This design was run with a modified .lib file in place of the original IHP SG13G2 PDK's. Gate delays, capacitances and power were changed (see the excerpt below), so these are not the results of the original IHP SG13G2. The PDK's .lef, .gds and wire RC files are unchanged.

**config.mk**
```make
export PLATFORM = ihp-sg13g2
export DESIGN_NAME = vpp_scan_ctrl
export DESIGN_NICKNAME = d
export VERILOG_FILES = /design/src/rtl/vpp_scan_ctrl_pkg.sv /design/src/rtl/vpp_scan_ctrl_minmax_track.sv /design/src/rtl/vpp_scan_ctrl.sv
export SDC_FILE = /design/constraint.sdc
export NUM_CORES = 1
export LEC_CHECK = 0
export BUFFER_PORTS_ARGS = -buffer_cell sg13g2_buf_4
export CAP_MARGIN = 20
export CELL_PAD_IN_SITES_DETAIL_PLACEMENT = 1
export CELL_PAD_IN_SITES_GLOBAL_PLACEMENT = 2
export CORE_ASPECT_RATIO = 0.6
export CORE_UTILIZATION = 34
export DETAILED_ROUTE_END_ITERATION = 16
export HOLD_SLACK_MARGIN = 0.15
export LIB_FILES = /design/modified/sg13g2_stdcell_typ_1p20V_25C.lib
export PLACE_DENSITY_LB_ADDON = 0.1
export SYNTH_ARGS = -nofsm -noshare
export SYNTH_HDL_FRONTEND = slang
export SYNTH_HIERARCHICAL = 1
export SYNTH_SLANG_ARGS = --single-unit
```
**constraint.sdc**
```tcl
create_clock -name clk -period 7.5 [get_ports clk]
set_input_delay 1.5 -clock clk [delete_from_list [all_inputs] [get_ports clk]]
set_output_delay 1.5 -clock clk [all_outputs]
set_load 0.005 [all_outputs]
```
**src/rtl/vpp_scan_ctrl_pkg.sv**
```systemverilog
// Shared types and constants for the peak-to-peak channel scanner.
package vpp_scan_ctrl_pkg;

   // Scanner FSM states, 2-bit encoding
   typedef enum logic [1:0] {
      ST_IDLE   = 2'd0,
      ST_SETTLE = 2'd1,
      ST_SAMPLE = 2'd2,
      ST_REPORT = 2'd3
   } state_e;

   // Width of one ADC sample and of the peak-to-peak result
   localparam int SAMPLE_W = 8;

   // Default timing: 250000 clk per sample, 10 samples per window, 1000 clk settle
   localparam int DEF_SAMPLE_DIV  = 250000;
   localparam int DEF_WIN_SAMPLES = 10;
   localparam int DEF_SETTLE_CYC  = 1000;

   // Counter width for a counter running 0..n-1; never narrower than one bit
   function automatic int cnt_w(input int n);
      return (n <= 2) ? 1 : $clog2(n);
   endfunction

endpackage

```
**src/rtl/vpp_scan_ctrl_minmax_track.sv**
```systemverilog
// Running max/min tracker for one measurement window.
// range reflects the window including the sample presented this cycle, so
// the final sample of a window can be folded into the result on the same edge.
module minmax_track
   import vpp_scan_ctrl_pkg::*;
(
   input  logic                clk,
   input  logic                rst_n,
   input  logic                load,
   input  logic                update,
   input  logic [SAMPLE_W-1:0] sample,
   output logic [SAMPLE_W-1:0] range
);

   logic [SAMPLE_W-1:0] max_q, max_d;
   logic [SAMPLE_W-1:0] min_q, min_d;

   // Next max/min: load restarts the window, update widens it on strict extremes
   always_comb begin
      max_d = max_q;
      min_d = min_q;
      if (load) begin
         max_d = sample;
         min_d = sample;
      end else if (update) begin
         if (sample > max_q) max_d = sample;
         if (sample < min_q) min_d = sample;
      end
   end

   // max >= min always holds, so the difference never underflows
   assign range = max_d - min_d;

   // Max/min registers
   always_ff @(posedge clk or negedge rst_n) begin
      if (!rst_n) begin
         max_q <= '0;
         min_q <= '0;
      end else begin
         max_q <= max_d;
         min_q <= min_d;
      end
   end

endmodule

```
**src/rtl/vpp_scan_ctrl.sv**
```systemverilog
// Multiplexed-channel peak-to-peak scanner: settle after each channel switch,
// take a window of divided-down samples, report max-min with a valid/ready
// handshake, then advance to the next channel.
module vpp_scan_ctrl
   import vpp_scan_ctrl_pkg::*;
#(
   parameter int NUM_CH      = 4,
   parameter int SAMPLE_DIV  = DEF_SAMPLE_DIV,
   parameter int WIN_SAMPLES = DEF_WIN_SAMPLES,
   parameter int SETTLE_CYC  = DEF_SETTLE_CYC
) (
   input  logic                      clk,
   input  logic                      rst_n,
   input  logic                      enable,
   input  logic [SAMPLE_W-1:0]       ch_dec,
   output logic [$clog2(NUM_CH)-1:0] ch_sel,
   output logic [SAMPLE_W-1:0]       vpp_out,
   output logic [$clog2(NUM_CH)-1:0] res_ch,
   output logic                      res_valid,
   input  logic                      res_ready,
   output logic                      busy
);

   localparam int CH_W     = $clog2(NUM_CH);
   localparam int DIV_W    = cnt_w(SAMPLE_DIV);
   localparam int SETTLE_W = cnt_w(SETTLE_CYC);
   localparam int SAMP_W   = cnt_w(WIN_SAMPLES);

   state_e              state_q, state_d;
   logic [CH_W-1:0]     ch_sel_q, ch_sel_d;
   logic [SAMPLE_W-1:0] vpp_q, vpp_d;
   logic [CH_W-1:0]     res_ch_q, res_ch_d;
   logic                res_valid_q, res_valid_d;
   logic [DIV_W-1:0]    div_q, div_d;
   logic [SETTLE_W-1:0] settle_q, settle_d;
   logic [SAMP_W-1:0]   samp_q, samp_d;

   logic                tick;
   logic                last_sample;
   logic                mm_load;
   logic                mm_update;
   logic [SAMPLE_W-1:0] mm_range;

   assign tick        = (state_q == ST_SAMPLE) && (div_q == DIV_W'(SAMPLE_DIV - 1));
   assign last_sample = (samp_q == SAMP_W'(WIN_SAMPLES - 1));
   // A falling enable discards the window, so the tracker is not touched then
   assign mm_load     = tick && enable && (samp_q == '0);
   assign mm_update   = tick && enable && (samp_q != '0);

   minmax_track u_minmax (
      .clk    (clk),
      .rst_n  (rst_n),
      .load   (mm_load),
      .update (mm_update),
      .sample (ch_dec),
      .range  (mm_range)
   );

   // Next-state and datapath updates; every register holds by default
   always_comb begin
      state_d     = state_q;
      ch_sel_d    = ch_sel_q;
      vpp_d       = vpp_q;
      res_ch_d    = res_ch_q;
      res_valid_d = res_valid_q;
      div_d       = div_q;
      settle_d    = settle_q;
      samp_d      = samp_q;
      case (state_q)
         ST_IDLE: begin
            if (enable) begin
               state_d  = ST_SETTLE;
               settle_d = '0;
            end
         end
         ST_SETTLE: begin
            if (!enable) begin
               state_d = ST_IDLE;
            end else if (settle_q == SETTLE_W'(SETTLE_CYC - 1)) begin
               state_d = ST_SAMPLE;
               div_d   = '0;
               samp_d  = '0;
            end else begin
               settle_d = settle_q + SETTLE_W'(1);
            end
         end
         ST_SAMPLE: begin
            if (!enable) begin
               state_d = ST_IDLE;
            end else begin
               div_d = tick ? '0 : div_q + DIV_W'(1);
               if (tick) begin
                  if (last_sample) begin
                     vpp_d       = mm_range;
                     res_ch_d    = ch_sel_q;
                     res_valid_d = 1'b1;
                     state_d     = ST_REPORT;
                  end else begin
                     samp_d = samp_q + SAMP_W'(1);
                  end
               end
            end
         end
         ST_REPORT: begin
            // Result is held regardless of enable until it has been accepted
            if (res_valid_q && res_ready) begin
               res_valid_d = 1'b0;
               ch_sel_d    = (ch_sel_q == CH_W'(NUM_CH - 1)) ? '0 : ch_sel_q + CH_W'(1);
               if (enable) begin
                  state_d  = ST_SETTLE;
                  settle_d = '0;
               end else begin
                  state_d = ST_IDLE;
               end
            end
         end
         default: state_d = ST_IDLE;
      endcase
   end

   // State and datapath registers
   always_ff @(posedge clk or negedge rst_n) begin
      if (!rst_n) begin
         state_q     <= ST_IDLE;
         ch_sel_q    <= '0;
         vpp_q       <= '0;
         res_ch_q    <= '0;
         res_valid_q <= 1'b0;
         div_q       <= '0;
         settle_q    <= '0;
         samp_q      <= '0;
      end else begin
         state_q     <= state_d;
         ch_sel_q    <= ch_sel_d;
         vpp_q       <= vpp_d;
         res_ch_q    <= res_ch_d;
         res_valid_q <= res_valid_d;
         div_q       <= div_d;
         settle_q    <= settle_d;
         samp_q      <= samp_d;
      end
   end

   assign ch_sel    = ch_sel_q;
   assign vpp_out   = vpp_q;
   assign res_ch    = res_ch_q;
   assign res_valid = res_valid_q;
   assign busy      = (state_q != ST_IDLE);

endmodule
```
**ihp-sg13g2_excerpts/config.mk**
```make
# Some lines of ihp-sg13g2/config.mk
# The design's config.mk overrides what is set with ?=.
export DONT_USE_CELLS += \
sg13g2_lgcp_1 \
sg13g2_sighold \
sg13g2_slgcp_1 \
sg13g2_dfrbp_2
export MIN_ROUTING_LAYER    ?= Metal2
export MAX_ROUTING_LAYER    ?= Metal5
```
**ihp-sg13g2_excerpts/tech.lef**
```lef
# Some lines of ihp-sg13g2/lef/sg13g2_tech.lef
LAYER Metal1
  TYPE ROUTING ;
  DIRECTION HORIZONTAL ;
  PITCH 0.42 ;
  WIDTH 0.16 ;
END Metal1
LAYER Metal2
  TYPE ROUTING ;
  DIRECTION VERTICAL ;
  PITCH 0.48 ;
  WIDTH 0.20 ;
END Metal2
LAYER Metal3
  TYPE ROUTING ;
  DIRECTION HORIZONTAL ;
  PITCH 0.42 ;
  WIDTH 0.20 ;
END Metal3
LAYER Metal4
  TYPE ROUTING ;
  DIRECTION VERTICAL ;
  PITCH 0.48 ;
  WIDTH 0.20 ;
END Metal4
LAYER Metal5
  TYPE ROUTING ;
  DIRECTION HORIZONTAL ;
  PITCH 0.42 ;
  WIDTH 0.20 ;
END Metal5
# Some lines of ihp-sg13g2/lef/sg13g2_stdcell.lef
SITE CoreSite
  CLASS CORE ;
  SIZE 0.48 BY 3.78 ;
END CoreSite
```
**ihp-sg13g2_excerpts/setRC.tcl**
```tcl
# Some lines of ihp-sg13g2/setRC.tcl
# Resistance in kohm and capacitance in pF, per um of wire. Final timing uses extracted values instead.
set_layer_rc -layer Metal2 -resistance 2.53519E-03 -capacitance 1.69121E-04
set_layer_rc -layer Metal3 -resistance 1.54329E-03 -capacitance 1.82832E-04
set_layer_rc -layer Metal4 -resistance 6.31424E-04 -capacitance 1.66454E-04
set_layer_rc -layer Metal5 -resistance 6.84051E-04 -capacitance 8.57431E-05
set_wire_rc -signal -resistance 2.07259E-03 -capacitance 1.73072E-04
set_wire_rc -clock -resistance 2.48603E-03 -capacitance 1.44812E-04
```
**ihp-sg13g2_excerpts/modified/cells.lib**
```liberty
/* modified .lib (not the original values) */
/* Excerpt of the modified library that the flow read. It holds, for a selection of cell families,
   the type with the most total area after synthesis (run 1). It also covers part of the worst setup
   path after synthesis (run 1). Delay tables are given for some arcs of that path, cut to the rows
   and columns near its slews and loads. Where several tables fit an arc's edges, the slowest sets
   its delay; tables that set no delay on this path are left out. The other tables are samples, cut
   to their first index points. Everything else is left out. */
/* /design/modified/sg13g2_stdcell_typ_1p20V_25C.lib (modified) */
library (sg13g2_stdcell_typ_1p20V_25C) {
  delay_model : table_lookup;
  capacitive_load_unit (1,pf);
  leakage_power_unit : "1pW";
  time_unit : "1ns";
  voltage_unit : "1V";
  nom_voltage : 1.2;
  power_lut_template (POWER_7x7ds1) {
    variable_1 : input_transition_time;
    variable_2 : total_output_net_capacitance;
  }
  lu_table_template (TIMING_DELAY_7x7ds1) {
    variable_1 : input_net_transition;
    variable_2 : total_output_net_capacitance;
  }
  power_lut_template (passive_POWER_7x1ds1) {
    variable_1 : input_transition_time;
  }
  cell (sg13g2_a21o_1) {
    area : 12.7008;
    pin (X) {
      direction : "output";
      function : "((A1*A2)+B1)";
      timing () {
        related_pin : "A1";
        timing_sense : positive_unate;
        timing_type : combinational;
        when : "!B1";
        cell_rise (TIMING_DELAY_7x7ds1) {
          index_1 ("0.174, 0.3294");
          index_2 ("0.001, 0.0234");
          values ( \
            "0.12786, 0.192605", \
            "0.161563, 0.22754" \
          );
        }
      }
    }
    pin (A1) {
      direction : "input";
      capacitance : 0.00312522;
    }
    pin (A2) {
      direction : "input";
      capacitance : 0.00322844;
    }
    pin (B1) {
      direction : "input";
      capacitance : 0.00302637;
    }
  }
  cell (sg13g2_a21oi_1) {
    area : 9.072;
    cell_leakage_power : 85.8578;
    pin (Y) {
      direction : "output";
      function : "!((A1*A2)+B1)";
    }
    pin (A1) {
      direction : "input";
      capacitance : 0.00346601;
    }
    pin (A2) {
      direction : "input";
      capacitance : 0.00350691;
    }
    pin (B1) {
      direction : "input";
      capacitance : 0.00331003;
    }
  }
  cell (sg13g2_and2_1) {
    area : 9.072;
    cell_leakage_power : 125.225;
    pin (X) {
      direction : "output";
      function : "(A*B)";
    }
    pin (A) {
      direction : "input";
      capacitance : 0.00333075;
    }
    pin (B) {
      direction : "input";
      capacitance : 0.00332232;
    }
  }
  cell (sg13g2_and4_1) {
    area : 14.5152;
    pin (X) {
      direction : "output";
      function : "(A*B*C*D)";
      timing () {
        related_pin : "B";
        timing_sense : positive_unate;
        timing_type : combinational;
        cell_rise (TIMING_DELAY_7x7ds1) {
          index_1 ("0.0186, 0.0966, 0.174");
          index_2 ("0.001, 0.0234");
          values ( \
            "0.128859, 0.212905", \
            "0.158616, 0.24295", \
            "0.182366, 0.268175" \
          );
        }
      }
    }
    pin (A) {
      direction : "input";
      capacitance : 0.0031044;
    }
    pin (B) {
      direction : "input";
      capacitance : 0.00326948;
    }
    pin (C) {
      direction : "input";
      capacitance : 0.00326346;
    }
    pin (D) {
      direction : "input";
      capacitance : 0.00327389;
    }
  }
  cell (sg13g2_buf_8) {
    area : 23.5872;
    cell_leakage_power : 436.395;
    pin (X) {
      direction : "output";
      function : "A";
      timing () {
        related_pin : "A";
        timing_sense : positive_unate;
        timing_type : combinational;
        cell_fall (TIMING_DELAY_7x7ds1) {
          index_1 ("0.0186, 0.0966, 0.174");
          index_2 ("0.001, 0.1872, 0.312");
          values ( \
            "0.0876267, 0.178732, 0.22838", \
            "0.139275, 0.232062, 0.281793", \
            "0.173662, 0.269457, 0.319209" \
          );
        }
      }
    }
    pin (A) {
      direction : "input";
      capacitance : 0.00805183;
    }
  }
  cell (sg13g2_dfrbpq_1) {
    area : 48.9888;
    cell_leakage_power : 280.784;
    pin (Q) {
      direction : "output";
      function : "IQ";
      timing () {
        related_pin : "CLK";
        timing_sense : non_unate;
        timing_type : rising_edge;
        cell_rise (TIMING_DELAY_7x7ds1) {
          index_1 ("0.0186, 0.0966, 0.174");
          index_2 ("0.001, 0.0234, 0.039");
          values ( \
            "0.154749, 0.21934, 0.262223", \
            "0.191944, 0.257105, 0.300103", \
            "0.217356, 0.282398, 0.325384" \
          );
        }
      }
    }
    pin (CLK) {
      direction : "input";
      capacitance : 0.00379446;
      internal_power () {
        rise_power (passive_POWER_7x1ds1) {
          index_1 ("0.0186, 0.0966");
          values ( \
            "0.00563387, 0.00543685" \
          );
        }
      }
    }
    pin (D) {
      direction : "input";
      capacitance : 0.00194488;
    }
    pin (RESET_B) {
      direction : "input";
      capacitance : 0.00696872;
    }
    ff (IQ,IQN) {
      clear : "RESET_B'";
      clocked_on : "CLK";
      next_state : "D";
    }
  }
  cell (sg13g2_inv_1) {
    area : 5.4432;
    cell_leakage_power : 32.1316;
    pin (Y) {
      direction : "output";
      function : "!(A)";
      timing () {
        related_pin : "A";
        timing_sense : negative_unate;
        timing_type : combinational;
        cell_rise (TIMING_DELAY_7x7ds1) {
          index_1 ("0.0186, 0.0966");
          index_2 ("0.001, 0.0234");
          values ( \
            "0.0176856, 0.0730113", \
            "0.0342567, 0.109546" \
          );
        }
      }
    }
    pin (A) {
      direction : "input";
      capacitance : 0.00367034;
    }
  }
  cell (sg13g2_mux2_1) {
    area : 18.144;
    cell_leakage_power : 167.511;
    pin (X) {
      direction : "output";
      function : "(!S*A0)+(S*A1)";
      timing () {
        related_pin : "S";
        timing_sense : positive_unate;
        timing_type : combinational;
        when : "(!A0 * A1)";
        cell_fall (TIMING_DELAY_7x7ds1) {
          index_1 ("0.0186, 0.0966");
          index_2 ("0.001, 0.0234");
          values ( \
            "0.115807, 0.18629", \
            "0.14843, 0.219157" \
          );
        }
      }
    }
    pin (A0) {
      direction : "input";
      capacitance : 0.00280836;
    }
    pin (A1) {
      direction : "input";
      capacitance : 0.00291346;
    }
    pin (S) {
      direction : "input";
      capacitance : 0.00510081;
    }
  }
  cell (sg13g2_nand2_1) {
    area : 7.2576;
    cell_leakage_power : 52.8096;
    pin (Y) {
      direction : "output";
      function : "!(A*B)";
      internal_power () {
        related_pin : "B";
        rise_power (POWER_7x7ds1) {
          index_1 ("0.0186, 0.0966, 0.174");
          index_2 ("0.001, 0.0234");
          values ( \
            "0.00159206, 0.00171248", \
            "0.00146756, 0.00160138", \
            "0.00156251, 0.00155105" \
          );
        }
      }
    }
    pin (A) {
      direction : "input";
      capacitance : 0.00363627;
    }
    pin (B) {
      direction : "input";
      capacitance : 0.00375243;
    }
  }
  cell (sg13g2_nand2_2) {
    area : 10.8864;
    pin (Y) {
      direction : "output";
      function : "!(A*B)";
      timing () {
        related_pin : "A";
        timing_sense : negative_unate;
        timing_type : combinational;
        cell_fall (TIMING_DELAY_7x7ds1) {
          index_1 ("0.0186, 0.0966");
          index_2 ("0.001, 0.0468");
          values ( \
            "0.027759, 0.128487", \
            "0.0486642, 0.169885" \
          );
        }
      }
    }
    pin (A) {
      direction : "input";
      capacitance : 0.00704544;
    }
    pin (B) {
      direction : "input";
      capacitance : 0.00719854;
    }
  }
  cell (sg13g2_nor2_1) {
    area : 7.2576;
    cell_leakage_power : 52.2418;
    pin (Y) {
      direction : "output";
      function : "!(A+B)";
    }
    pin (A) {
      direction : "input";
      capacitance : 0.00361841;
    }
    pin (B) {
      direction : "input";
      capacitance : 0.00347368;
    }
  }
  cell (sg13g2_nor4_1) {
    area : 10.8864;
    pin (Y) {
      direction : "output";
      function : "!(A+B+C+D)";
      timing () {
        related_pin : "C";
        timing_sense : negative_unate;
        timing_type : combinational;
        cell_fall (TIMING_DELAY_7x7ds1) {
          index_1 ("0.174, 0.3294, 0.6408");
          index_2 ("0.001, 0.0234, 0.039");
          values ( \
            "0.089222, 0.191917, 0.242174", \
            "0.115684, 0.256094, 0.319776", \
            "0.149761, 0.349336, 0.436359" \
          );
        }
      }
    }
    pin (A) {
      direction : "input";
      capacitance : 0.00355423;
    }
    pin (B) {
      direction : "input";
      capacitance : 0.00357357;
    }
    pin (C) {
      direction : "input";
      capacitance : 0.00353707;
    }
    pin (D) {
      direction : "input";
      capacitance : 0.00337078;
    }
  }
  cell (sg13g2_o21ai_1) {
    area : 9.072;
    cell_leakage_power : 69.652;
    pin (Y) {
      direction : "output";
      function : "!((A1+A2)*B1)";
      timing () {
        related_pin : "A1";
        timing_sense : negative_unate;
        timing_type : combinational;
        cell_rise (TIMING_DELAY_7x7ds1) {
          index_1 ("0.0186, 0.0966");
          index_2 ("0.001, 0.0234");
          values ( \
            "0.0782046, 0.261644", \
            "0.111558, 0.299557" \
          );
        }
      }
      internal_power () {
        related_pin : "B1";
        rise_power (POWER_7x7ds1) {
          index_1 ("0.0186, 0.0966");
          index_2 ("0.001, 0.0234");
          values ( \
            "0.00119104, 0.00155222", \
            "0.00108318, 0.00138622" \
          );
        }
      }
    }
    pin (A1) {
      direction : "input";
      capacitance : 0.00404586;
    }
    pin (A2) {
      direction : "input";
      capacitance : 0.00400872;
    }
    pin (B1) {
      direction : "input";
      capacitance : 0.00385156;
    }
  }
  cell (sg13g2_or3_1) {
    area : 12.7008;
    cell_leakage_power : 81.6884;
    pin (X) {
      direction : "output";
      function : "(A+B+C)";
      timing () {
        related_pin : "A";
        timing_sense : positive_unate;
        timing_type : combinational;
        cell_rise (TIMING_DELAY_7x7ds1) {
          index_1 ("0.0186, 0.0966, 0.174");
          index_2 ("0.001, 0.0234, 0.039");
          values ( \
            "0.096189, 0.196974, 0.262101", \
            "0.157109, 0.258481, 0.323549", \
            "0.198526, 0.301525, 0.366537" \
          );
        }
      }
    }
    pin (A) {
      direction : "input";
      capacitance : 0.00241263;
    }
    pin (B) {
      direction : "input";
      capacitance : 0.0023507;
    }
    pin (C) {
      direction : "input";
      capacitance : 0.00223486;
    }
  }
  cell (sg13g2_xnor2_1) {
    area : 14.5152;
    cell_leakage_power : 138.285;
    pin (Y) {
      direction : "output";
      function : "!(A^B)";
      timing () {
        related_pin : "A";
        timing_sense : non_unate;
        timing_type : combinational;
        cell_rise (TIMING_DELAY_7x7ds1) {
          index_1 ("0.0186, 0.0966");
          index_2 ("0.001, 0.0234");
          values ( \
            "0.0511323, 0.17523", \
            "0.0770215, 0.205468" \
          );
        }
      }
    }
    pin (A) {
      direction : "input";
      capacitance : 0.00725211;
    }
    pin (B) {
      direction : "input";
      capacitance : 0.00656392;
    }
  }
}
```
(results with the modified .lib)
Word level (Yosys, flattened, before mapping)
Index checks and enable logic that the tools add are counted.
W data, S select, Z words.
{"block": "totals", "inputBits": 12, "out_inout_bits": 14, "wordCells": 92, "register_bits": 63}
{"block": "op_classes", "n_mux": 37, "n_addsub": 5, "n_lt_le_gt_ge": 2, "n_reduce_logical": 19, "n_eq_ne": 19}
{"operator": "$mux W18", "count": 4}
{"operator": "$mux W8", "count": 6}
{"operator": "$mux W10", "count": 4}
{"operator": "$pmux W18 S2", "count": 1}
{"operator": "$pmux W10 S3", "count": 1}
{"operator": "$mux W4", "count": 5}
{"operator": "$add A18 B1 Y18 const B", "count": 1}
{"operator": "$eq A18 B18 Y1 const B", "count": 1}
{"operator": "$ne A2 B2 Y1 const B", "count": 9}
{"operator": "$mux W2", "count": 8}
{"operator": "$reduce_and A4 Y1", "count": 3}
{"operator": "$add A10 B1 Y10 const B", "count": 1}
{"operator": "$eq A10 B10 Y1 const B", "count": 1}
{"operator": "$reduce_and A5 Y1", "count": 2}
{"operator": "$ne A3 B3 Y1 const B", "count": 3}
{"operator": "$gt A8 B8 Y1", "count": 1}
{"operator": "$lt A8 B8 Y1", "count": 1}
{"operator": "$pmux W2 S4", "count": 1}
{"operator": "$pmux W4 S2", "count": 1}
{"operator": "$sub A8 B8 Y8", "count": 1}
{"operator": "$eq A2 B2 Y1 const B", "count": 3}
{"operator": "$reduce_and A6 Y1", "count": 1}
{"operator": "$reduce_bool A2 Y1", "count": 3}
{"operator": "$logic_and A1 B1 Y1", "count": 5}
{"operator": "11 further kinds", "count": 15}

Depth between registers and ports, before layout
Gate-level depths: netlist (run 1).
{"block": "logic_depth", "word_depth": 7, "depth_mapped": 18, "mapped_depth_nobuf": 16}

Cells and area by module
The synthesis (run 1) kept the hierarchy.
{"mod": "vpp_scan_ctrl", "instances": 1, "area_each_um2": 4770.0, "cells_each": 287}
{"mod": "minmax_track", "instances": 1, "area_each_um2": 2881.2, "cells_each": 212}

Worst setup path before layout (run 1)
OpenSTA, ideal clock, no wires.
{"block": "synth_path", "kind": "input to register", "from": "in enable", "to": "reg vpp_q[7], in the netlist vpp_out[7]", "path_buffers": 2, "cell_stages": 15, "t_arrival_ns": 3.639, "slack_ns": 3.744, "setup_time_ns": 0.118, "required_time_ns": 7.382, "path_cell_list": "buf_8 > nand2_2 > nor3_1 > a21o_1 > and4_1 > a221oi_1 > buf_8 > mux2_1 > a221oi_1 > nor4_1 > nor4_2 > and2_2 > a21oi_2 > nor4_2 > mux2_2"}
{"block": "synth_between", "elab_chain_len": 5, "elab_cells_between_ends": 9, "cone_classes": "add/sub: 1; mux: 4; reduce/logical: 4"}
{"element": "start: declaration", "line_no": "vpp_scan_ctrl.sv:14", "text": "input logic enable,"}
{"element": "$logic_and A1 B1 Y1 (*) (2 in a row)", "line_no": "vpp_scan_ctrl.sv:48", "text": "assign mm_update = tick && enable && (samp_q != '0);"}
{"element": "net mm_update", "line_no": "vpp_scan_ctrl.sv:41", "text": "logic mm_update;"}
{"element": "$mux W8", "line_no": "vpp_scan_ctrl_minmax_track.sv:25", "text": "end else if (update) begin"}
{"element": "$mux W8", "line_no": "vpp_scan_ctrl_minmax_track.sv:22", "text": "if (load) begin"}
{"element": "$sub A8 B8 Y8 (*)", "line_no": "vpp_scan_ctrl_minmax_track.sv:32", "text": "assign range = max_d - min_d;"}
{"element": "net mm_range[7]", "line_no": "vpp_scan_ctrl.sv:42", "text": "logic [SAMPLE_W-1:0] mm_range;"}
{"element": "end signal: assignment", "line_no": "vpp_scan_ctrl.sv:135", "text": "vpp_q <= vpp_d;"}
{"element": "end: declaration", "line_no": "vpp_scan_ctrl.sv:31", "text": "logic [SAMPLE_W-1:0] vpp_q, vpp_d;"}
Mark *: on every way through the listed nets, which the timed path passes. The rest lies on a longest branch.
A chain may end at the register's enable or synchronous reset.

Worst setup path in the final report (run 1)
{"block": "layout_path", "from": "reg div_q[6]", "to": "reg vpp_q[7], in the netlist vpp_out[7]"}
{"block": "layout_between", "elab_chain_len": 7, "elab_cells_between_ends": 11, "cone_classes": "add/sub: 1; eq/ne: 1; mux: 4; reduce/logical: 5"}
{"element": "start: declaration", "line_no": "vpp_scan_ctrl.sv:34", "text": "logic [DIV_W-1:0] div_q, div_d;"}
{"element": "start signal: assignment", "line_no": "vpp_scan_ctrl.sv:138", "text": "div_q <= div_d;"}
{"element": "$eq A18 B18 Y1 (*)", "line_no": "vpp_scan_ctrl.sv:44", "text": "assign tick = (state_q == ST_SAMPLE) && (div_q == DIV_W'(SAMPLE_DIV - 1));"}
{"element": "$logic_and A1 B1 Y1 (*)", "line_no": "vpp_scan_ctrl.sv:44"}
{"element": "$logic_and A1 B1 Y1 (*) (2 in a row)", "line_no": "vpp_scan_ctrl.sv:48"}
{"element": "net mm_update", "line_no": "vpp_scan_ctrl.sv:41"}
{"element": "$mux W8", "line_no": "vpp_scan_ctrl_minmax_track.sv:25"}
{"element": "$mux W8", "line_no": "vpp_scan_ctrl_minmax_track.sv:22"}
{"element": "$sub A8 B8 Y8 (*)", "line_no": "vpp_scan_ctrl_minmax_track.sv:32"}
{"element": "net mm_range[7]", "line_no": "vpp_scan_ctrl.sv:42"}
Marked as above.

Cells and area after synthesis (run 1), for the excerpt's cell types
{"lib_cell": "dfrbpq_1", "count": 63, "total_area_um2": 3086.3}
{"lib_cell": "o21ai_1", "count": 63, "total_area_um2": 571.5}
{"lib_cell": "nand2_1", "count": 42, "total_area_um2": 304.8}
{"lib_cell": "mux2_1", "count": 16, "total_area_um2": 290.3}
{"lib_cell": "a21oi_1", "count": 27, "total_area_um2": 244.9}
{"lib_cell": "a21o_1", "count": 19, "total_area_um2": 241.3}
{"lib_cell": "buf_8", "count": 10, "total_area_um2": 235.9}
{"lib_cell": "xnor2_1", "count": 14, "total_area_um2": 203.2}
{"lib_cell": "inv_1", "count": 24, "total_area_um2": 130.6}
{"lib_cell": "nor2_1", "count": 18, "total_area_um2": 130.6}
{"lib_cell": "and2_1", "count": 13, "total_area_um2": 117.9}
{"lib_cell": "and4_1", "count": 7, "total_area_um2": 101.6}
{"lib_cell": "nor4_1", "count": 9, "total_area_um2": 98.0}
{"lib_cell": "or3_1", "count": 7, "total_area_um2": 88.9}
{"lib_cell": "nand2_2", "count": 3, "total_area_um2": 32.7}
{"lib_cell": "types not in the excerpt (22)", "count": 164, "total_area_um2": 1772.6}
{"lib_cell": "all cells", "count": 499, "total_area_um2": 7651.2}

Cell delays on the worst setup path before layout (run 1)
OpenSTA, ideal clock, no wires.
{"block": "synth_path_start", "kind": "input to register", "input_arrival_ns": 1.5000}
{"lib_cell": "buf_8", "arc": "A to X", "edges": "rise to rise", "input_transition_ns": 0.0000, "fanout": 9, "load_cap_pF": 0.0372, "arc_delay_ns": 0.0848, "out_arrival_ns": 1.5848}
{"lib_cell": "nand2_2", "arc": "A to Y", "edges": "rise to fall", "input_transition_ns": 0.0432, "fanout": 10, "load_cap_pF": 0.0298, "arc_delay_ns": 0.1018, "out_arrival_ns": 1.6866}
{"lib_cell": "nor3_1", "arc": "C to Y", "edges": "fall to rise", "input_transition_ns": 0.1136, "fanout": 3, "load_cap_pF": 0.0110, "arc_delay_ns": 0.2067, "out_arrival_ns": 1.8933}
{"lib_cell": "a21o_1", "arc": "A1 to X", "edges": "rise to rise", "input_transition_ns": 0.2250, "fanout": 2, "load_cap_pF": 0.0067, "arc_delay_ns": 0.1555, "out_arrival_ns": 2.0489}
{"lib_cell": "and4_1", "arc": "B to X", "edges": "rise to rise", "input_transition_ns": 0.0427, "fanout": 1, "load_cap_pF": 0.0035, "arc_delay_ns": 0.1475, "out_arrival_ns": 2.1963}
{"lib_cell": "a221oi_1", "arc": "A2 to Y", "edges": "rise to fall", "input_transition_ns": 0.0424, "fanout": 1, "load_cap_pF": 0.0079, "arc_delay_ns": 0.0870, "out_arrival_ns": 2.2833}
{"lib_cell": "buf_8", "arc": "A to X", "edges": "fall to fall", "input_transition_ns": 0.0854, "fanout": 8, "load_cap_pF": 0.0353, "arc_delay_ns": 0.1489, "out_arrival_ns": 2.4322}
{"lib_cell": "mux2_1", "arc": "S to X", "edges": "fall to fall", "input_transition_ns": 0.0428, "fanout": 1, "load_cap_pF": 0.0034, "arc_delay_ns": 0.1334, "out_arrival_ns": 2.5656}
{"lib_cell": "a221oi_1", "arc": "B1 to Y", "edges": "fall to rise", "input_transition_ns": 0.0398, "fanout": 4, "load_cap_pF": 0.0134, "arc_delay_ns": 0.1925, "out_arrival_ns": 2.7581}
{"lib_cell": "nor4_1", "arc": "C to Y", "edges": "rise to fall", "input_transition_ns": 0.2111, "fanout": 1, "load_cap_pF": 0.0069, "arc_delay_ns": 0.1251, "out_arrival_ns": 2.8833}
{"lib_cell": "nor4_2", "arc": "A to Y", "edges": "fall to rise", "input_transition_ns": 0.1123, "fanout": 2, "load_cap_pF": 0.0109, "arc_delay_ns": 0.2338, "out_arrival_ns": 3.1171}
{"lib_cell": "and2_2", "arc": "B to X", "edges": "rise to rise", "input_transition_ns": 0.1862, "fanout": 2, "load_cap_pF": 0.0144, "arc_delay_ns": 0.1728, "out_arrival_ns": 3.2898}
{"lib_cell": "a21oi_2", "arc": "A2 to Y", "edges": "rise to fall", "input_transition_ns": 0.0517, "fanout": 1, "load_cap_pF": 0.0068, "arc_delay_ns": 0.0589, "out_arrival_ns": 3.3488}
{"lib_cell": "nor4_2", "arc": "B to Y", "edges": "fall to rise", "input_transition_ns": 0.0412, "fanout": 1, "load_cap_pF": 0.0028, "arc_delay_ns": 0.1460, "out_arrival_ns": 3.4948}
{"lib_cell": "mux2_2", "arc": "A0 to X", "edges": "rise to rise", "input_transition_ns": 0.1112, "fanout": 1, "load_cap_pF": 0.0019, "arc_delay_ns": 0.1438, "out_arrival_ns": 3.6386}
{"block": "synth_capture", "t_arrival_ns": 3.6386, "required_time_ns": 7.3823, "slack_ns": 3.7436}

(results with the modified .lib)
==> impl_metrics.csv, run 1 <==
group,metric,value,unit
outcome,outcome,"complete, but fails checks",
yosys,yosysUniqueCellTypes,37,
critical_path,path_cells,"or2_1 -> nor4_2 -> nand3_1 -> nor3_1 -> inv_1 -> o21ai_1 -> o21ai_1 -> buf_1 -> nor4_2 -> nor4_1 -> nor4_2 -> and2_2 -> a21oi_2 -> nor4_2 -> mux2_2",
critical_path,slowest_delay,0.46,ns
power,p_leak,496,nW
power,p_int,0.483,mW
sta,slew_headroom,75.1,%
grt,antenna_found_initial,0,
sta,finalClockSkew,0.00472,ns
routing,dr_total_vias,3662,
grt,grt_use_total,6.51,%
yosys,yosysWarnings,4,
sta,setup_violations,0,
routing,drt-pass1-iter-count,4,
clocking,cts_tree,"done",
clocking,cts_made_buffers,17,
grt,overflow,0,
placement,dp.final_hpwl,12500,microns
grt,use_metal2,12.1,%
yosys,ys_seq_area_share,40.3,%
critical_path,cp-start-kind,"register",
yosys,avgSynthCellArea,15.3,sq um
critical_path,critical-path-top-delay-family,"simple AND/OR/NAND/NOR gates",
critical_path,endpoint_kind,"register",
die,core_area,21900,sq um
sta,finalHoldViolations,0,
critical_path,path_class,"reg2reg",
clocking,clock-sinks,63,
power,switching_share,26.9,%
routing,viasPerCell,6.74,
die,dieArea,34600,sq um
placement,post-place-cells,525,
finish,layout.area.seq,3090,sq um
clocking,clock_path_buffers,2,
critical_path,crit_top_cell,"nor4_2",
clocking,cts_root_buf,"buf_8",
clocking,path_clk_slew,0.04,ns
die,initial_core_util,35.0,%
finish,multi_input_comb_area,4040,sq um
worst_hold_path,min_path_type,"reg2reg",
routing,ant_nets,0,
critical_path,cp_num_buf_inv,2,
sta,grt_setup_unrepaired,"no",
die,io_pins,26,
critical_path,worstPathMaxFanout,8,
run,maxCapViolCount,0,
grt,grt_pass1_wl,25700,microns
critical_path,r2r-start,"div_q[6]$_DFFE_PN0P_",
yosys,ys_seq_elements,63,
outcome,violations,"fanout limit",
grt,grt_pass1_vias,3967,
placement,place_congestion,0.469,
clocking,cts_resized,0,
critical_path,worst_ep_required_time,7.81,ns
finish,fin_cells,543,
sta,setup_ws,3.44,ns
grt,use_metal4,0,%
grt,grt_max_degree,17,
sta,fin_tns_setup,0,ns
die,die_w,229,microns
sta,period_share,54.1,%
finish,stdcell_area,8590,sq um
grt,metal3_usage,13.7,%
routing,drcViolationCount,0,
power,p_sw,0.178,mW
power,clkPwrFrac,56.9,%
grt,grt_busiest_layer,"Metal3",
routing,routed_wl,16400,microns
finish,areaGrowthSynthToFinish,12.3,%
placement,portBuffers,25,
power,power.density,77.0,nW/um^2
yosys,synth_area,7650,sq um
clocking,cts_hold_buf,0,
sta,drv_fanout,1,
routing,route.detailed.wl_per_inst,30.2,microns
sta,fin_crit,4.06,ns
yosys,synth_nets,511,
power,ir_drop,0.00134,V
worst_hold_path,min_to,"ch_sel[1]$_DFFE_PN0P_",
placement,place_ws,3.06,ns
finish,fin_nets,556,
finish,diodes,0,
routing,drtIter0Drc,191,
power,p_comb_share,5.8,%
die,rows,30,
sta,worst_slew_pin_slew,0.624,ns
yosys,syn_inst,499,
critical_path,r2r_setup_slack,3.44,ns
sta,fmax,246,MHz
critical_path,critPathSlowestCell,"nand3_1",
placement,dpl_cell_area,7830,sq um
power,pwr-share-seq,37.3,%
worst_hold_path,hp-start,"ch_sel[1]$_DFFE_PN0P_",
clocking,cts_setup_buffers,0,
critical_path,r2r-end,"vpp_out[7]$_DFFE_PN0P_",
critical_path,rr_worst_depth,15,
yosys,ys.flop_type,"dfrbpq_1",
clocking,cts_max_level,4,
die,die_height,151,microns
critical_path,arrival,4.37,ns
finish,drive_gt1_share,11.4,%
die,nWellTaps,0,
finish,layout_common_cells,"o21ai_1, dfrbpq_1, nand2_1, nand3_1, buf_1",
finish,fillers,1528,
sta,finalMaxSlewViolations,0,
worst_hold_path,whs_path_depth,1,
clocking,insertion_delay,0.42,ns
## layout make-up
class,instances,share of cell area (%)
Inverter,24,1.52
Clock inverter,1,0.0634
Sequential cell,63,35.9
Multi-Input combinational cell,384,47.1
Timing Repair Buffer,54,6.68
Clock buffer,17,8.72
## through the flow
step / power, mW / hold WS [ns] / utilization (%)
6_report: 0.661 / 0.312 / 39.3
2_1_floorplan: 0.274 / 0.275 / -
5_1_grt: 0.691 / 0.322 / 39.3
3_5_place_dp: 0.288 / 0.298 / 35.8
4_1_cts: 0.670 / 0.317 / 39.3
3_3_place_gp: 0.287 / 0.290 / 35.8
## worst register-to-register path, stage delays in order (launching register included)
cell and delay, ns:
dfrbpq_1 0.24, or2_1 0.21, nor4_2 0.38, nand3_1 0.46, nor3_1 0.35, inv_1 0.13
o21ai_1 0.27, o21ai_1 0.25, buf_1 0.34, nor4_2 0.35, nor4_1 0.15, nor4_2 0.26
and2_2 0.18, a21oi_2 0.06, nor4_2 0.15, mux2_2 0.15
## synth_stat cells, types with 13 or more instances
library cell,n,area [sq um]
nand2b_1,21,191
nor2b_1,14,127
a21o_1,19,241
and2_1,13,118
nor3_1,14,127
dfrbpq_1,63,3090
a21oi_1,27,245
nand3_1,29,263
xnor2_1,14,203
nand2_1,42,305
nand4_1,17,185
inv_1,24,131
nor2_1,18,131
mux2_1,16,290
o21ai_1,63,572
## per-layer routing
metal	wire length, microns	up-vias
Metal1	-	1903
Metal2	7000	1734
Metal3	9270	23
Metal4	107	2
Metal5	4	-
## state kept, by name, indices dropped and copies added, names as in the netlist
register,count
state_q,2
ch_sel,2
u_minmax/min_q,8
settle_q,10
div_q,18
res_valid,1
samp_q,4
res_ch,2
vpp_out,8
u_minmax/max_q,8
## cell families (layout without fill, tap and decap cells)
| group | after synthesis | after routing | synth area share, % |
|---|---|---|---|
| XOR/XNOR | 22 | 22 | 4.17 |
| AO/OA/AOI/OAI | 118 | 118 | 15.4 |
| flip-flops | 63 | 63 | 40.3 |
| AND/OR/NAND/NOR | 225 | 225 | 28.7 |
| buffers and inverters | 52 | 96 | 6.81 |
| multiplexers | 19 | 19 | 4.58 |
## power groups by stage
stage,clock network [mW],logic (mW),registers [mW]
3_3_place_gp,0,0.0375,0.249
5_1_grt,0.400,0.0430,0.248
3_5_place_dp,0,0.0382,0.249
2_1_floorplan,0,0.0313,0.243
4_1_cts,0.385,0.0385,0.246
6_report,0.376,0.0381,0.247
## how the worst max path moves through the flow
stage / endpoint / cells after the start / startpoint / slack (ns)
6_report: vpp_out[7]$_DFFE_PN0P_ / 15 / div_q[6]$_DFFE_PN0P_ / 3.44
3_5_place_dp: vpp_out[7]$_DFFE_PN0P_ / 14 / ch_dec[2] / 3.06
2_1_floorplan: vpp_out[7]$_DFFE_PN0P_ / 15 / enable / 3.74
4_1_cts: vpp_out[7]$_DFFE_PN0P_ / 15 / div_q[6]$_DFFE_PN0P_ / 3.46
5_1_grt: vpp_out[7]$_DFFE_PN0P_ / 15 / div_q[6]$_DFFE_PN0P_ / 3.08
3_3_place_gp: vpp_out[7]$_DFFE_PN0P_ / 14 / ch_dec[2] / 3.13
No activity file was read; power rests on OpenSTA's default activity.
==> run 2: changes to the inputs <==
==> constraint.sdc (replaced) <==
create_clock -name clk -period 3.95 [get_ports clk]
set_input_delay 0.79 -clock clk [delete_from_list [all_inputs] [get_ports clk]]
set_output_delay 0.79 -clock clk [all_outputs]
set_load 0.005 [all_outputs]
(results with the modified .lib)
==> run 2 against run 1 <==
The flow still finishes with violations (fanout limit); power grew 89%; sequential share of layout area shrank 0.11 points; clock power grew 88%; critical path depth grew 2; non-clock buffer count grew 3; cell count grew 0.55%; critical path type unchanged.
==> impl_metrics.csv, run 2 (synthesis gave the netlist of run 1 again) <==
group,metric,value,unit
placement,portBuffers,25,
finish,fin_cells,546,
sta,period_share,89.4,%
sta,finalHoldViolations,0,
worst_hold_path,hp-start,"ch_sel[1]$_DFFE_PN0P_",
routing,drtIter0Drc,195,
sta,fin_tns_setup,0,ns
finish,areaGrowthSynthToFinish,12.6,%
finish,layout_common_cells,"o21ai_1, dfrbpq_1, nand2_1, buf_1, nand3_1",
power,p_leak,496,nW
critical_path,path_cells,"or2_1 -> nor4_2 -> nand3_1 -> buf_1 -> nor2_1 -> and2_1 -> a21o_1 -> and4_1 -> a221oi_1 -> mux2_1 -> a221oi_1 -> nor4_1 -> nor4_2 -> nand2_2 -> and3_1 -> nor4_2 -> mux2_2",
clocking,cts_made_buffers,17,
sta,timing.hold.ws,0.301,ns
grt,grt_use_total,6.44,%
routing,routed_wl,15700,microns
finish,top_register,"div_q",
placement,dp.final_hpwl,12100,microns
finish,drive_gt1_share,11.7,%
critical_path,worst_ep_required_time,4.26,ns
critical_path,cp-startpoint,"div_q[6]$_DFFE_PN0P_",
sta,finalClockSkew,0.00530,ns
critical_path,critical-path-top-delay-family,"simple AND/OR/NAND/NOR gates",
clocking,clock-sinks,63,
run,maxCapViolCount,0,
routing,metal3_length,8640,microns
die,dieArea,34600,sq um
critical_path,cp_num_buf_inv,1,
finish,diodes,0,
power,total_power,1.25,mW
placement,place_congestion,0.470,
routing,dr_total_vias,3628,
finish,largest_register_ffs,18,
routing,wl_metal2,7020,microns
clocking,cts_resized,0,
clocking,insertion_delay,0.42,ns
critical_path,critPathSlowestCell,"nor4_2",
die,io_pins,26,
clocking,clock_path_buffers,2,
critical_path,crit_top_cell,"nor4_2",
die,die_w,229,microns
grt,grt_pass1_vias,4065,
die,initial_core_util,35.0,%
critical_path,cp-start-kind,"register",
grt,grt_pass1_wl,26000,microns
critical_path,r2r-start,"div_q[6]$_DFFE_PN0P_",
critical_path,arrival,3.84,ns
critical_path,slowest_delay,0.33,ns
sta,fin_crit,3.53,ns
routing,ant_nets,0,
sta,slew_headroom,76.7,%
sta,setup_violations,0,
critical_path,endpoint_kind,"register",
routing,drcViolationCount,0,
critical_path,worstPathMaxFanout,8,
worst_hold_path,min_path_type,"reg2reg",
finish,reg_top3,"div_q: 18 flops, settle_q: 10 flops",
clocking,cts_root_buf,"buf_8",
sta,drv_fanout,1,
grt,antenna_found_initial,0,
routing,route.detailed.wl_per_inst,28.8,microns
die,die_height,151,microns
routing,routed.top_layer,"Metal4",
grt,overflow,0,
routing,viasPerCell,6.64,
outcome,outcome,"complete, but fails checks",
outcome,violations,"fanout limit",
sta,grt_setup_unrepaired,"no",
die,core_area,21900,sq um
die,nWellTaps,0,
finish,fillers,1518,
routing,wl_metal4,65,microns
clocking,cts_hold_buf,0,
clocking,cts_max_level,4,
power,ir_drop,0.00205,V
grt,grt_max_degree,17,
clocking,path_clk_slew,0.04,ns
die,rows,30,
power,power.density,145,nW/um^2
sta,fmax,283,MHz
finish,fin_nets,559,
critical_path,path_class,"reg2reg",
placement,post-place-cells,525,
sta,worst_slew_pin_slew,0.585,ns
routing,drt-pass1-iter-count,4,
clocking,cts_tree,"done",
sta,finalMaxSlewViolations,0,
run 2: changes by cell type in the layout (fill, tap and decap cells not counted):
cell / change
buf_2: +2
buf_1: +1
run 2: final timing paths:
path | cells after the start | to | slack (ns)
worst min register to register | 1 | ch_sel[1]$_DFFE_PN0P_ | 0.30
worst max register to register | 17 | vpp_out[7]$_DFFE_PN0P_ | 0.42
worst min-delay path | 1 | ch_sel[1]$_DFFE_PN0P_ | 0.30
min in group asynchronous | 1 | vpp_out[5]$_DFFE_PN0P_ | 0.61
worst max-delay path | 17 | vpp_out[7]$_DFFE_PN0P_ | 0.42
max in group asynchronous | 4 | settle_q[8]$_DFFE_PN0P_ | 2.37
run 2: area by class of cell:
| class | count | area, sq um | share of cell area (%) |
|---|---|---|---|
| Inverter | 24 | 131 | 1.52 |
| Sequential cell | 63 | 3090 | 35.8 |
| Multi-Input combinational cell | 384 | 4040 | 46.9 |
| Clock buffer | 17 | 749 | 8.70 |
| Clock inverter | 1 | 5.44 | 0.0632 |
| Timing Repair Buffer | 57 | 599 | 6.95 |
run 2: worst register-to-register path, delay by kind of cell (launching register included):
| family | cells | stage delay [ns] |
|---|---|---|
| AOI/OAI and AO/OA | 3 | 0.63 |
| muxes | 2 | 0.37 |
| and+or+nand+nor | 11 | 2.03 |
| buffers and inverters | 1 | 0.16 |
| DFF | 1 | 0.23 |
run 2: layer usage:
metal,track usage (%),vias to the layer above
Metal4,0,0
Metal1,-,1914
Metal5,0,-
Metal2,13.0,1693
Metal3,12.7,21
run 2: power breakdown:
group / switching [mW] / internal [mW] / total, mW
Clock: 0.260 / 0.448 / 0.708
Combinational: 0.0504 / 0.0210 / 0.0714
Sequential: 0.0213 / 0.448 / 0.469
run 2: timing repair:
action | CTS | global route
endpoints found under the setup margin | 0 | 1
hold endpoints to repair | 0 | 0
setup buffers | 0 | 3
run 2: metrics by stage:
stage	setup WS, ns	cell area [sq um]	utilization (%)
after floorplan	0.899	7650	-
after global placement	0.427	7840	35.8
after detailed placement	0.258	7840	35.8
after CTS	0.220	8590	39.3
after global routing	0.0611	8610	39.4
final	0.419	8610	39.4
==> run 3: changes to the inputs <==
--- a/config.mk
+++ b/config.mk
@@ -7,14 +7,14 @@
 export LEC_CHECK = 0
 export BUFFER_PORTS_ARGS = -buffer_cell sg13g2_buf_4
 export CAP_MARGIN = 20
-export CELL_PAD_IN_SITES_DETAIL_PLACEMENT = 1
-export CELL_PAD_IN_SITES_GLOBAL_PLACEMENT = 2
+export CELL_PAD_IN_SITES_DETAIL_PLACEMENT = 0
+export CELL_PAD_IN_SITES_GLOBAL_PLACEMENT = 1
 export CORE_ASPECT_RATIO = 0.6
 export CORE_UTILIZATION = 34
 export DETAILED_ROUTE_END_ITERATION = 16
 export HOLD_SLACK_MARGIN = 0.15
 export LIB_FILES = /design/modified/sg13g2_stdcell_typ_1p20V_25C.lib
-export PLACE_DENSITY_LB_ADDON = 0.1
+export PLACE_DENSITY = 0.72
 export SYNTH_ARGS = -nofsm -noshare
 export SYNTH_HDL_FRONTEND = slang
 export SYNTH_HIERARCHICAL = 1
(results with the modified .lib)
==> run 3 against run 2 <==
The flow still finishes with violations (fanout limit); clock power is 1% lower; sequential cell count stayed put; first-iteration DRC count shrank 11%; critical path type unchanged; final area rose by 0.65%; cell count is 1.5% higher; maximum frequency barely moved; via count about the same; die area is the same; global-route usage shrank 0.68 points; sequential share of layout area fell by 0.23 points; register-to-register slack is essentially flat.
==> impl_metrics.csv, run 3 (synthesis gave the netlist of run 1 again) <==
group,metric,value,unit
die,nWellTaps,0,
routing,ant_nets,0,
critical_path,arrival,3.83,ns
finish,stdcell_area,8670,sq um
finish,diodes,0,
critical_path,slowest_delay,0.34,ns
routing,routed_wl,14400,microns
sta,fmax,283,MHz
power,clkPwrFrac,56.5,%
power,p_leak,519,nW
sta,finalClockSkew,0.00608,ns
routing,viasPerCell,6.55,
critical_path,path_class,"reg2reg",
sta,fin_tns_setup,0,ns
power,p_int,0.916,mW
clocking,cts_tree,"done",
outcome,violations,"fanout limit",
placement,dpl_cell_area,7870,sq um
critical_path,worstPathMaxFanout,8,
power,pwr-share-seq,37.7,%
grt,grt_use_total,5.76,%
finish,layout_common_cells,"o21ai_1, dfrbpq_1, nand2_1, buf_1, nand3_1",
finish,fin_cells,554,
sta,setup_violations,0,
worst_hold_path,hp-start,"ch_sel[1]$_DFFE_PN0P_",
routing,drtIter0Drc,173,
placement,portBuffers,25,
clocking,clock_path_buffers,2,
clocking,cts_made_buffers,17,
critical_path,endpoint_kind,"register",
routing,dr_total_vias,3631,
grt,grt_pass1_vias,3880,
critical_path,r2r_setup_slack,0.42,ns
outcome,outcome,"complete, but fails checks",
finish,drive_gt1_share,11.4,%
die,dieArea,34600,sq um
finish,largest_register_ffs,18,
finish,areaGrowthSynthToFinish,13.3,%
die,rows,30,
grt,antenna_found_initial,0,
placement,place_congestion,0.459,
clocking,cts_max_level,4,
die,core_area,21900,sq um
critical_path,cp-start-kind,"register",
power,total_power,1.24,mW
clocking,path_clk_slew,0.04,ns
grt,overflow,0,
finish,fin_nets,567,
clocking,cts_hold_buf,0,
sta,drv_fanout,1,
finish,reg_top3,"div_q: 18 flops, settle_q: 10 flops",
power,power.density,143,nW/um^2
grt,grt_pass1_wl,23700,microns
finish,top_register,"div_q",
power,p_sw,0.323,mW
critical_path,r2r-end,"vpp_out[7]$_DFFE_PN0P_",
placement,post-place-cells,530,
critical_path,path_cells,"or2_1 -> nor4_2 -> nand3_1 -> nor3_1 -> a21o_1 -> and4_1 -> a221oi_1 -> mux2_1 -> a221oi_1 -> nor4_1 -> nor4_2 -> and2_2 -> a21oi_2 -> nor4_2 -> mux2_2",
sta,period_share,89.5,%
run,maxCapViolCount,0,
sta,fin_crit,3.53,ns
worst_hold_path,min_path_type,"reg2reg",
die,die_w,229,microns
critical_path,worst_ep_required_time,4.25,ns
routing,drt-pass1-iter-count,4,
critical_path,r2r-start,"div_q[10]$_DFFE_PN0P_",
sta,finalMaxSlewViolations,0,
sta,slew_headroom,75.5,%
finish,final_util,39.6,%
critical_path,rr_worst_depth,15,
worst_hold_path,min_to,"ch_sel[1]$_DFFE_PN0P_",
power,ir_drop,0.00210,V
die,initial_core_util,35.0,%
sta,grt_setup_unrepaired,"no",
clocking,cts_root_buf,"buf_8",
clocking,clock-sinks,63,
worst_hold_path,whs_path_depth,1,
power,p_comb_share,5.8,%
routing,drcViolationCount,0,
routing,route.detailed.wl_per_inst,26.0,microns
clocking,insertion_delay,0.42,ns
placement,dp.final_hpwl,11000,microns
sta,finalHoldViolations,0,
sta,worst_slew_pin_slew,0.613,ns
die,die_height,151,microns
die,io_pins,26,
power,switching_share,26.1,%
critical_path,critPathSlowestCell,"nor4_2",
grt,grt_max_degree,17,
critical_path,crit_top_cell,"nor4_2",
==> run 3: cell count changes in the layout (fill, tap and decap cells not counted), sizes merged <==
cell  change
buf       +8
==> run 3: area by class of cell <==
cell class	count	area, sq um
Timing Repair Buffer	65	655
Fill cell	1377	13200
Multi-Input combinational cell	384	4040
Clock inverter	1	5.44
Sequential cell	63	3090
Inverter	24	131
Clock buffer	17	749
==> run 3: timing repair <==
action                                  4_1_cts  5_1_grt
endpoints found under the setup margin        0        1
gates resized for setup                       0        0
setup buffers                                 0        6
==> run 3: power by group through the flow <==
| stage | registers (mW) | logic (mW) | clock network, mW |
|---|---|---|---|
| finish | 0.467 | 0.0717 | 0.701 |
| global route | 0.470 | 0.0813 | 0.742 |
| CTS | 0.467 | 0.0719 | 0.712 |
| detailed placement | 0.473 | 0.0714 | 0 |
| global placement | 0.472 | 0.0698 | 0 |
| floorplan | 0.461 | 0.0594 | 0 |
==> run 3: routing by layer <==
metal / routed length (microns) / share of wire (%) / track usage, %
Metal2: 6490 / 45 / 11.4
Metal3: 7780 / 54 / 11.5
Metal4: 147 / 1.0 / 0.0248
Metal5: 0 / 0 / 0
==> run 3: how the worst max path moves through the flow <==
stage	from	to	slack, ns	cells past startpoint
after global placement	div_q[6]$_DFFE_PN0P_	vpp_out[7]$_DFFE_PN0P_	0.45	15
after detailed placement	div_q[6]$_DFFE_PN0P_	vpp_out[7]$_DFFE_PN0P_	0.31	15
after CTS	div_q[6]$_DFFE_PN0P_	vpp_out[7]$_DFFE_PN0P_	0.30	15
after floorplan	div_q[6]$_DFFE_PN0P_	vpp_out[7]$_DFFE_PN0P_	0.90	16
after global routing	div_q[6]$_DFFE_PN0P_	vpp_out[7]$_DFFE_PN0P_	0.16	15
final	div_q[10]$_DFFE_PN0P_	vpp_out[7]$_DFFE_PN0P_	0.42	15
==> run 3: critical path: cells and delay by family (launching register included) <==
family           cells  cell delay, ns
flip-flops           1            0.23
AO/OA/AOI/OAI        4            0.83
multiplexers         2            0.36
AND/OR/NAND/NOR      9            1.98
==> run 3: per-stage QoR <==
stage               hold WS [ns]  worst slack [ns]
floorplan                  0.275             0.899
global placement           0.291             0.452
detailed placement         0.307             0.314
CTS                        0.323             0.302
global route               0.341             0.157
finish                     0.314             0.416
